## config.mk

```make
export PLATFORM = asap7
export DESIGN_NAME = rv32_pc_redirect_ctrl
export DESIGN_NICKNAME = d
export VERILOG_FILES = /design/src/rtl/rv32_pc_redirect_ctrl.sv
export SDC_FILE = /design/constraint.sdc
export NUM_CORES = 1
export LEC_CHECK = 0
export ABC_AREA = 1
export ABC_CLOCK_PERIOD_IN_PS = 895
export BUFFER_PORTS_ARGS = -buffer_cell BUFx2_ASAP7_75t_R
export CAP_MARGIN = 20
export CORE_MARGIN = 1
export CORE_UTILIZATION = 47
export CORNER = TC
export DETAILED_ROUTE_END_ITERATION = 10
export GPL_ROUTABILITY_DRIVEN = 0
export PLACE_DENSITY = 0.74
export SYNTH_ARGS = -nofsm -noshare
export SYNTH_HDL_FRONTEND = slang
export SYNTH_SLANG_ARGS = --single-unit
```

## constraint.sdc

```tcl
# times in ps, capacitances in fF
create_clock -name clk -period 895 [get_ports clk]
set_clock_uncertainty 10 [all_clocks]
set_input_delay 179 -clock clk [delete_from_list [all_inputs] [get_ports clk]]
set_output_delay 179 -clock clk [all_outputs]
set_load 1 [all_outputs]
```

## src/rtl/rv32_pc_redirect_ctrl.sv

```systemverilog
// PC overwrite sequencer: arbitrates trap/MRET/branch redirects, checks branch
// target alignment, holds a redirect across stalls and stretches the front-end flush.
module rv32_pc_redirect_ctrl #(
    parameter int unsigned C_EXT        = 1,
    parameter int unsigned FLUSH_CYCLES = 2
) (
    input  logic        clk,
    input  logic        reset_n,
    input  logic        stall_in,
    input  logic        trap_valid,
    input  logic [31:0] mtvec,
    input  logic        mret_valid,
    input  logic [31:0] mepc,
    input  logic        br_valid,
    input  logic [31:0] br_target,
    output logic        pc_overwrite_enable,
    output logic [31:0] pc_overwrite_data,
    output logic        flush,
    output logic        busy,
    output logic        misaligned_valid,
    output logic [31:0] misaligned_addr
);

    typedef enum logic [1:0] {
        IDLE,
        HOLD,
        FLUSH
    } state_e;

    localparam logic [3:0] RELOAD   = 4'(FLUSH_CYCLES - 1);
    localparam logic       MULTI    = (FLUSH_CYCLES > 1);

    state_e      state_q, state_d;
    logic [31:0] pending_q, pending_d;
    logic [3:0]  count_q, count_d;
    logic        mis_q, mis_d;
    logic [31:0] mis_addr_q, mis_addr_d;

    logic [31:0] trap_tgt;
    logic [31:0] mret_tgt;
    logic        br_mis;
    logic        req;
    logic        sel_mis;
    logic [31:0] sel_tgt;
    logic        start;
    logic [31:0] hold_tgt;
    logic        hold_mis;

    logic        en_c;
    logic [31:0] data_c;
    logic        flush_c;
    logic        mv_c;
    logic [31:0] ma_c;

    logic        unused_bits;
    assign unused_bits = ^{mtvec[1:0], mepc[0]};

    always_comb begin
        trap_tgt = {mtvec[31:2], 2'b00};
        if (C_EXT != 0) begin
            mret_tgt = {mepc[31:1], 1'b0};
            br_mis   = br_target[0];
        end else begin
            mret_tgt = {mepc[31:2], 2'b00};
            br_mis   = |br_target[1:0];
        end
        req     = trap_valid | mret_valid | br_valid;
        sel_mis = !trap_valid && !mret_valid && br_valid && br_mis;
        if (trap_valid)      sel_tgt = trap_tgt;
        else if (mret_valid) sel_tgt = mret_tgt;
        else if (br_mis)     sel_tgt = trap_tgt;
        else                 sel_tgt = br_target;
        // A trap during HOLD supersedes both the held target and any misaligned report.
        hold_tgt = trap_valid ? trap_tgt : pending_q;
        hold_mis = mis_q && !trap_valid;
    end

    always_comb begin
        state_d    = state_q;
        pending_d  = pending_q;
        count_d    = count_q;
        mis_d      = mis_q;
        mis_addr_d = mis_addr_q;
        en_c       = 1'b0;
        data_c     = '0;
        flush_c    = 1'b0;
        mv_c       = 1'b0;
        ma_c       = '0;
        start      = 1'b0;

        unique case (state_q)
            IDLE: begin
                start = req;
            end
            HOLD: begin
                en_c    = 1'b1;
                data_c  = hold_tgt;
                flush_c = 1'b1;
                if (stall_in) begin
                    pending_d = hold_tgt;
                    mis_d     = hold_mis;
                end else begin
                    mv_c      = hold_mis;
                    ma_c      = hold_mis ? mis_addr_q : '0;
                    pending_d = '0;
                    mis_d     = 1'b0;
                    count_d   = RELOAD;
                    state_d   = MULTI ? FLUSH : IDLE;
                end
            end
            FLUSH: begin
                flush_c = 1'b1;
                start   = trap_valid;
                if (!trap_valid && !stall_in) begin
                    count_d = count_q - 4'd1;
                    if (count_q <= 4'd1) begin
                        count_d = '0;
                        state_d = IDLE;
                    end
                end
            end
            default: state_d = IDLE;
        endcase

        // New redirect accepted from IDLE, or a trap restarting an in-progress flush.
        if (start) begin
            en_c    = 1'b1;
            data_c  = sel_tgt;
            flush_c = 1'b1;
            if (stall_in) begin
                state_d    = HOLD;
                pending_d  = sel_tgt;
                mis_d      = sel_mis;
                mis_addr_d = br_target;
            end else begin
                mv_c    = sel_mis;
                ma_c    = sel_mis ? br_target : '0;
                count_d = RELOAD;
                state_d = MULTI ? FLUSH : IDLE;
            end
        end
    end

    always_ff @(posedge clk or negedge reset_n) begin
        if (!reset_n) begin
            state_q    <= IDLE;
            pending_q  <= '0;
            count_q    <= '0;
            mis_q      <= 1'b0;
            mis_addr_q <= '0;
        end else begin
            state_q    <= state_d;
            pending_q  <= pending_d;
            count_q    <= count_d;
            mis_q      <= mis_d;
            mis_addr_q <= mis_addr_d;
        end
    end

    // Outputs are forced low while reset is asserted, independent of the request inputs.
    assign pc_overwrite_enable = reset_n & en_c;
    assign pc_overwrite_data   = reset_n ? data_c : '0;
    assign flush               = reset_n & flush_c;
    assign busy                = reset_n & (state_q != IDLE);
    assign misaligned_valid    = reset_n & mv_c;
    assign misaligned_addr     = reset_n ? ma_c : '0;

endmodule

```

==> Yosys cells after proc, flatten, opt, wreduce, memory -nomap -nowiden <==
Index checks and enable logic that the tools add are counted.
{ "op_classes": {"reduce_logical": 13, "mux": 43, "n_bitwise": 6, "add_sub_neg": 1, "n_lt_le_gt_ge": 1, "n_eq_ne": 6} }
{ "ops": {"columns": ["operator", "count"], "rows": [
  ["2-to-1 mux 32 bit", 18],
  ["2-to-1 mux 4 bit", 5],
  ["2-to-1 mux 1 bit", 12],
  ["2-to-1 mux 2 bit", 5],
  ["inequality test 3 bit, second input constant", 3],
  ["one-hot mux 4 bit (2 select lines)", 1],
  ["one-hot mux 2 bit (3 select lines)", 1],
  ["logical AND 1 bit", 5],
  ["AND 1 bit", 4],
  ["less-or-equal comparator 4 x 1 -> 1 bit, second input constant", 1],
  ["AND reduction 4 bit", 1],
  ["subtractor 4 x 1 -> 4 bit, second input constant", 1],
  ["zero test 1 bit", 3],
  ["equality test 2 x 1 -> 1 bit, second input constant", 1],
  ["equality test 2 bit, second input constant", 1],
  ["zero test 2 bit", 1],
  ["inequality test 2 bit, second input constant", 1],
  ["OR 1 bit", 2],
  ["one-hot mux 1 bit (2 select lines)", 1],
  ["AND reduction 2 bit", 1],
  ["nonzero test 2 bit", 1],
  ["OR reduction 2 bit", 1]
]} }
{ "totals": {"out_inout_bits": 68, "regBits": 71, "in_bits": 102, "elab_cells": 75} }

==> Logic depth before layout (Yosys ltp) <==
Gate-level depths: netlist (run 1).
{ "logic_depth": {"ltp_word": 8, "mapped_depth": 9, "ltp_nobuf": 7} }

==> Least setup slack after synthesis (run 1) <==
OpenSTA, ideal clock, no wires.
{ "synth_path": {"kind": "in2out", "startpoint": "input trap_valid", "endpoint": "output pc_overwrite_data[14]", "cell_stages": 8, "setup_slack_ps": 366.1, "required_ps": 706.0, "path_buffers": 3, "t_arrival_ps": 339.9, "cell_sequence": "BUFx6f BUFx3 BUFx3 AND2x2 AOI21x1 OAI21x1 NAND2x1 AOI21x1"} }
{ "synth_via": {"elab_chain_len": 5} }
{ "synth_lines": {"columns": ["item", "line_no", "rtl"], "rows": [
  ["start, declared", "10", "input logic trap_valid,"],
  ["OR 1 bit (2 in series)", "67", "req = trap_valid | mret_valid | br_valid;"],
  ["one-hot mux 1 bit (2 select lines)", "91", "unique case (state_q)"],
  ["2-to-1 mux 32 bit (*)", "126", "if (start) begin"],
  ["2-to-1 mux 32 bit (*)", "162", "assign pc_overwrite_data = reset_n ? data_c : '0;"],
  ["end, declared", "17", "output logic [31:0] pc_overwrite_data,"]
]} }
Mark *: on every way between the ends. The rest lies on a longest branch, timed or not.

==> Worst setup path in the final report (run 1) <==
{ "layout_path": {"startpoint": "input trap_valid", "endpoint": "output pc_overwrite_data[23]"} }
The elaborated chain is that of the path after synthesis.

==> results of run 1 <==
==> layer usage <==
layer,vias up,share of wire,wire [um]
M6,0,0,0
M1,3204,-,-
M7,-,0,0
M5,0,0.043,117
M2,4709,0.36,970
M4,121,0.12,324
M3,665,0.48,1280
==> cell families after synthesis <==
kind of cell           Yosys count  share of synthesized area
buffers and inverters          131                     0.0911
DFF                             71                      0.257
other                            1                   0.000417
and+or+nand+nor                426                      0.381
AOI/OAI and AO/OA              245                      0.270
==> registers in the layout (all words and copies together), names as in the netlist <==
signal and count:
count_q 4, mis_addr_q 32, mis_q 1, pending_q 32, state_q 2
==> stage by stage <==
stage,total power (uW),setup slack (ps),instances,util,cell area [um^2]
floorplan,464,366,944,-,108
global placement,493,197,1153,0.530,117
detailed placement,498,195,1154,0.531,117
CTS,557,194,1170,0.537,119
global route,579,184,1172,0.541,120
finish,558,198,1172,0.541,120
==> Yosys cell counts (all sizes together) <==
cell       count  area share
AOI21        172        0.19
NAND2        130        0.11
NOR2         109       0.093
AND2          80       0.067
BUF           80       0.069
DFFASRHQN     71        0.26
OAI21         55       0.061
INV           51       0.022
AND4          31       0.030
OR4           31       0.030
OR3           21       0.018
NAND3         20       0.031
OA21          13       0.013
AND3           3      0.0025
AO21           3      0.0025
OAI22          2      0.0028
NOR3           1      0.0015
TIEHI          1     0.00042
==> worst max-delay path, stage by stage <==
cell	delay [ps]
BUFx2	55
NOR2x2	87
BUFx3	73
OAI21x1	20
NAND2x1	17
NAND2x1	17
AOI21x1	19
BUFx2	24
==> cells in the final DEF, fill, tap and decap left out, types with 2 or more instances in the layout <==
cell,instances
INVx3,4
AND2x2,80
BUFx3,11
AND3x1,3
AND4x1,31
OAI22x1,2
BUFx6f,2
OR3x1,21
INVx2,4
OA21x2,13
DFFASRHQNx1,71
NOR2x1,105
NAND3x1,20
TIEHIx1,71
BUFx4,9
OR4x1,31
NOR2x2,4
AOI21x1,172
NAND2x1,129
OAI21x1,55
INVx1,46
AO21x1,3
INVx4,3
BUFx2,166
==> worst min-delay path by stage <==
stage	endpoint	slack [ps]	cells past startpoint
after detailed placement	mis_addr_q[1]$_DFFE_PN0P_	48	1
after CTS	mis_addr_q[1]$_DFFE_PN0P_	47	1
after global placement	mis_addr_q[20]$_DFFE_PN0P_	47	1
after global routing	mis_addr_q[13]$_DFFE_PN0P_	48	1
final	mis_addr_q[13]$_DFFE_PN0P_	46	1
after floorplan	mis_addr_q[10]$_DFFE_PN0P_	46	1
==> power by group <==
part,internal (uW),total [uW],switching (uW)
sequential,149,184,35.1
clock,21.8,61.0,39.3
combinational,105,313,208
total,276,558,282
==> cell type report <==
| cell class | instances | area [um^2] |
|---|---|---|
| flip-flops and latches | 71 | 26.9 |
| tie cells | 71 | 3.11 |
| inverters | 51 | 2.32 |
| clock buffers | 9 | 0.919 |
| multi-input cells | 671 | 68.4 |
| well taps | 110 | 3.21 |
| clock inverters | 7 | 0.583 |
| repair buffers | 182 | 14.3 |
| fillers | 1289 | 102 |
==> flow_results.org, run 1 <==
** STA
- Portion of the clock cycle consumed by the worst path in the final layout :: 0.779
- The worst pin sits at a relative slew slack of 0.130.
- Unrepaired setup endpoints after global routing :: no
- Worst hold slack after final layout :: about 46 ps
- Final hold violation count :: 0
- For this run, the top clock speed supported by timing is between 1 and 1.5 GHz.
- Slew @ Worst Pin :: between 200 and 300 ps
- Post-route minimum period :: ~700 ps
- The number of max-slew violations in the final report was 0.
- Number of setup violations in the final report :: 0
- Total Negative Setup Slacks :: 0 ps

** Clocking
- Clk Tree Root Cell :: BUFx4
- After clock tree synthesis, the repair step resized 0 gates.
- Clock-pin slew on the worst setup and hold paths :: about 27 ps
- Setup bufs post-CTS :: 0
- TritonCTS built the clock tree.
- CTS built an H-tree with a depth of 3.
- The tree built by TritonCTS fans out to roughly 70 sinks.
- Hold-fix buffers, CTS :: 0
- For the worst-skew pair, the clock arrives at the later sink with an insertion delay of 65 ps.
- The longest clock path from root to sink contains 2 buffers.
- Total clock buffers created by CTS :: 9

** Global route
- The total overflow left after global routing is 0.
- GR Layer Usage M3 :: 0.222
- For this run, the total global-route usage over all layers was measured as 0.115.
- Routing usage on M2 :: 0.280
- M4 usage :: 0.0261
- Pin count of the biggest net entering global routing :: 67
- The first global-routing pass estimated 4150 um of wire.
- Number of global-route vias before repair :: just over 8,000
- M2 is the most crowded layer.

** Floorplan
- The die is between 15 and 20 um tall.
- Die outline area :: 287 um^2
- From left edge to right edge, the die measures between 15 and 20 um.
- between 150 and 200 I/O pins were placed.
- In this run the standard cell core region covers between 200 and 250 um^2.
- For this configuration, the core starts out at a cell density of 0.474.
- In this run the core area contains 55 standard-cell rows.

** Logic synthesis
- In this run, synthesis produced a sequential element count of between 70 and 80.
- Mapped cell area :: approximately 100 um^2
- In this run, distinct cell masters in the synthesized netlist total 25.
- Yosys synthesis warning count :: 1
- Dividing the synthesized area by the synthesized cell count gives about 0.12 um^2.
- Sequential area share after synthesis :: 0.257
- Synthesized instance count :: between 800 and 900

** Critical path
- Worst R2R Setup Slack :: between 300 and 400 ps
- Element type at the critical path end :: primary output
- Worst r2r src :: state_q[0]$_DFFE_PN0P_
- Largest fanout on the critical path :: 25
- Reg2Reg Depth :: 5
- Startpoint of the worst setup timing path :: trap_valid
- Data on the critical path is required at its endpoint by between 700 and 800 ps.
- Arrival time of the worst setup path :: around 500 ps
- The endpoint identified for the worst register-to-register timing path is pending_q[7]$_DFF_PN0_.
- Worst Setup Start Kind :: primary input
- The critical path ends at pc_overwrite_data[23].
- Type of the setup path with the least slack :: in2out

** Outcome
- The flow ran to the end, and the final reports show no timing, DRC or antenna violations.

** Drt
- Detailed-route DRC error count :: 0
- Post-DR vias/cell :: about 7.4
- Dividing the detail-routed wire length by the instance count gives around 2.3 um.
- Summed over all layers, the routed wires come to 2690 um.
- In this run the remaining antenna-violating nets after routing total 0.
- The detailed router finished its first iteration with around 170 violations.
- Via Count :: around 8,700
- The first detailed-routing pass ran for 4 iterations.

** Worst hold path
- The tightest min-delay check is of the reg2reg type.
- The startpoint identified for the worst hold timing path is mis_addr_q[13]$_DFFE_PN0P_.

** Finish
- Antenna diode instance count :: 0
- Fraction of layout instances using a drive strength above 1 :: 0.283
- Number of nets in the layout :: 1,159
- Area delta synth->final :: 14.2%

** Power and ir drop
- The worst-case IR drop observed on VDD is ~0.0023 V.
- For this design the ratio of total power to cell area is ~4700 mW/mm^2.
- Total leakage power :: between 0.08 and 0.09 uW

** Placed design
- Placed wire-length estimate :: 1860 um
- During placement, the flow inserted port buffers numbering roughly 170.

** Job
- Max-cap violations in this run came to 0.
(Power assumes the default switching activity.)
==> run 2, diff against run 1 <==
--- a/config.mk
+++ b/config.mk
@@ -5,8 +5,8 @@
 export SDC_FILE = /design/constraint.sdc
 export NUM_CORES = 1
 export LEC_CHECK = 0
-export ABC_AREA = 1
-export ABC_CLOCK_PERIOD_IN_PS = 895
+export ABC_AREA = 0
+export ABC_CLOCK_PERIOD_IN_PS = 630
 export BUFFER_PORTS_ARGS = -buffer_cell BUFx2_ASAP7_75t_R
 export CAP_MARGIN = 20
 export CORE_MARGIN = 1
@@ -14,7 +14,7 @@
 export CORNER = TC
 export DETAILED_ROUTE_END_ITERATION = 10
 export GPL_ROUTABILITY_DRIVEN = 0
-export PLACE_DENSITY = 0.74
+export PLACE_DENSITY = 0.8
 export SYNTH_ARGS = -nofsm -noshare
 export SYNTH_HDL_FRONTEND = slang
 export SYNTH_SLANG_ARGS = --single-unit
==> constraint.sdc (replaced) <==
# times in ps, capacitances in fF
create_clock -name clk -period 630 [get_ports clk]
set_clock_uncertainty 10 [all_clocks]
set_input_delay 126 -clock clk [delete_from_list [all_inputs] [get_ports clk]]
set_output_delay 126 -clock clk [all_outputs]
set_load 1 [all_outputs]
==> flow_results.org, run 2 <==
** Outcome
- The run finished with clean final reports.

** Drt
- Count of antenna-violating nets left after detailed routing :: 0 (unchanged)
- Wire length per cell after detailed routing :: 2.55 um (+11%)
- Post-DR vias/cell :: 8.44 (+14%)
- The number of remaining DRC errors came to 0 (unchanged).
- The total wirelength of the detailed-routed design was 2200 um (-18%).
- The total via count in the routed design came to 7,271 (-16%).
- Detailed-router iteration count before antenna repair :: 4 (unchanged)
- The detailed router's first-iteration violation count is 350 (+110%).

** Critical path
- In this run the critical register-to-register path is launched from state_q[1]$_DFFE_PN0P_.
- Required time at the endpoint of the critical path :: 494 ps (-212 ps)
- Arrival time of the worst setup path :: 435 ps (-73 ps)
- The critical path in this run is classified as reg2out.
- In this run the critical register-to-register path is captured at mis_addr_q[23]$_DFFE_PN0P_.
- Element type at the critical path end :: primary output
- The logic depth of the worst register-to-register path came to 6 (+1).
- The largest fanout on the critical path is 32 (+28%).
- The setup slack on the worst flop-to-flop path came to 234 ps (-149 ps).
- Worst Setup Start Kind :: flop

** Finish
- Leaving out fill and tap cells, the most frequent cell in the layout is BUFx2.
- Highest-count cells in the layout ignoring fill and taps :: 166 x BUFx2, 94 x AO32x1, 71 x INVx1, 71 x DFFASRHQNx1, 71 x TIEHIx1
- Area delta synth->final :: 20.8%
- The count of fill cells added during filler insertion came to 837 (-35%).
- The count of non-filler cells in the finished layout came to 862 (-26%).
- The net count of the finished layout was 867 (-25%).
- Utilization after layout :: 0.584 (+0.0434)
- The number of diodes added for antenna fixing is 0 (unchanged).
- Fraction of layout instances using a drive strength above 1 :: 0.438 (+0.154)
- The largest registers in the layout are mis_addr_q (32), pending_q (32), count_q (4).

** Clocking
- The worst-skew pair later-pin latency came to 62 ps (-3 ps).
- TritonCTS sink count :: 71 (unchanged)
- Setup bufs post-CTS :: 0 (unchanged)
- CTS tree :: built
- The clock tree buffer depth is 2 (unchanged).
- The total CTS buffers was 9 (unchanged).
- Clock tree synthesis selected as its root buffer the cell BUFx4.
- Post-CTS Resized :: 0 (unchanged)
- The post-CTS clock slew at the launch and capture registers of the worst setup and hold paths is 22 ps (-6 ps).
- The quantity of hold-fixing buffers added after cts was 0 (unchanged).
- CTS H-tree lvls :: 3 (unchanged)

** Job
- Max Cap Violations :: 0 (unchanged)

** STA
- Max Transition Viols Final :: 0 (unchanged)
- Final hold violation count :: 0 (unchanged)
- The aggregate negative setup slack came to 0 ps (unchanged).
- Worst hold slack after final layout :: 48.6 ps (+2.28 ps)
- Number of setup violations in the final report :: 0 (unchanged)
- The worst path in the final design needs a cycle of approximately 570 ps, including I/O delays and setup.
- The actual slew at the worst max-slew pin came to 203 ps (-75.7 ps).
- Portion of the clock cycle consumed by the worst path in the final layout :: 0.907
- Headroom to the max-slew limit :: 0.366 (+0.236)
- The worst path setup slack after routing was 58.8 ps (-139 ps).
- Unrepaired setup endpoints after global routing :: no
- Static timing analysis puts the maximum clock frequency at 1.75 GHz.

** Power and ir drop
- The leakage dissipation came to 0.0647 uW (-26%).
- Power per standard cell area :: 5650 mW/mm^2 (+21%)
- Worst supply voltage drop on vdd :: 0.00152 V (-35%)

** Logic synthesis
- Register bit count reported by yosys :: 71 (unchanged)
- Ranked by instance count, the synthesized netlist is headed by 94 x AO32x1, 72 x INVx1, 71 x DFFASRHQNx1.
- Average instance area after synthesis :: 0.132 um^2 (+10%)
- Unique masters post-synth :: 29 (+16%)
- In the synthesized netlist the dominant register cell turns out to be DFFASRHQNx1.
- Sequential area share after synthesis :: 0.353 (+0.0964)
- The netlist area before placement was 76.2 um^2 (-27%).
- The most common cell in the synthesized netlist is AO32x1.
- Share of the synthesized area in the top cell type :: 0.353 (+0.0964)
- Summed over all instances, the cell type with the most area after synthesis is DFFASRHQNx1.
- Fraction of synthesis flops using an asynchronous set or reset pin :: 1.00 (unchanged)
- The number of warnings reported in the yosys synthesis log came to 1 (unchanged).
- Ranking of synthesized cells by area :: DFFASRHQNx1 35%, AO32x1 14%, OA22x2 12%, BUFx2 6.2%, AO32x2 4.8%
- Synthesized instance count :: 576 (-34%)

** Global route
- The via count of the first global-routing pass is 6,504 (-19%).
- Wire length of the first global-routing pass :: 3280 um (-21%)
- The overall fraction of global-route tracks in use was 0.119 (+0.00465).
- Pin count of the biggest net entering global routing :: 138 (+110%)
- The total grt overflow was 0 (unchanged).

** Floorplan
- Std-Cell Rows :: 46 (-16%)
- Vertical die dimension :: 14.7 um (-13%)
- Count of boundary I/O pins :: 170 (unchanged)
- Die outline area :: 217 um^2 (-24%)
- The initial standard-cell utilization of the core came to 0.484 (+0.00984).
- The horizontal die dimension was 14.7 um (-13%).
- The area of the core came to 158 um^2 (-29%).

** Worst hold path
- The worst hold path begins at count_q[3]$_DFF_PN0_.
- Worst hold stages :: 1 (unchanged)
- Worst Hold End :: count_q[3]$_DFF_PN0_
- The worst hold path belongs to the class reg2reg.

** Placed design
- The quantity of I/O buffers inserted on ports is 166 (unchanged).
- The placement-stage worst setup slack is 93.2 ps (-102 ps).
- Placed wire-length estimate :: 1500 um (-19%)
- The placed cell count was 846 (-27%).
run 2: worst max-delay path by stage:
stage | startpoint | endpoint | cells past startpoint
after global routing | state_q[0]$_DFFE_PN0P_ | misaligned_valid | 6
after floorplan | br_valid | misaligned_addr[23] | 6
final | state_q[0]$_DFFE_PN0P_ | misaligned_valid | 6
after CTS | state_q[0]$_DFFE_PN0P_ | misaligned_valid | 6
after global placement | mret_valid | pc_overwrite_data[2] | 6
after detailed placement | trap_valid | misaligned_addr[4] | 6
run 2: routing by layer:
metal,routed length [um],vias up,track usage
M6,0,0,0
M5,155,0,0.0558
M3,1040,820,0.230
M2,661,3787,0.264
M4,341,140,0.0378
M1,-,2524,-
M7,0,-,0
run 2: logic make-up (layout without fill, tap and decap cells):
family / after synthesis / count (layout) / share of synthesized area
and+or+nand+nor: 96 / 96 / 0.116
other: 1 / 71 / 0.000574
buffers and inverters: 141 / 265 / 0.111
xor gates and xnor gates: 2 / 2 / 0.00421
DFF: 71 / 71 / 0.353
AOI/OAI and AO/OA: 265 / 265 / 0.415
run 2: worst max-delay path, cell delays in order (launching register included):
cell and delay (ps):
DFFASRHQNx1 91, INVx1 24, BUFx3 48, AND3x1 115, AND3x1 48, OR2x2 23
BUFx2 19
run 2: per-stage QoR:
stage          instance area, um^2  power [uW]
2_1_floorplan                 79.3         374
3_3_place_gp                  89.9         411
3_5_place_dp                  90.1         416
4_1_cts                       92.1         517
5_1_grt                       92.1         536
6_report                      92.1         520
run 2: layout make-up:
| cell class | count | area, um^2 | share of cell area |
|---|---|---|---|
| Clock buffer | 15 | 1.92 | 0.0209 |
| Tie cell | 71 | 3.11 | 0.0337 |
| Tap cell | 92 | 2.68 | 0.0291 |
| Clock inverter | 1 | 0.0729 | 0.000792 |
| Timing Repair Buffer | 177 | 13.4 | 0.146 |
| Sequential cell | 71 | 26.9 | 0.292 |
| Multi-Input combinational cell | 363 | 40.8 | 0.443 |
| Inverter | 72 | 3.16 | 0.0344 |
run 2: where the power goes:
part           internal [uW]  switching [uW]
combinational            103             113
sequential               176            24.3
clock                   56.8            46.6
total                    336             184
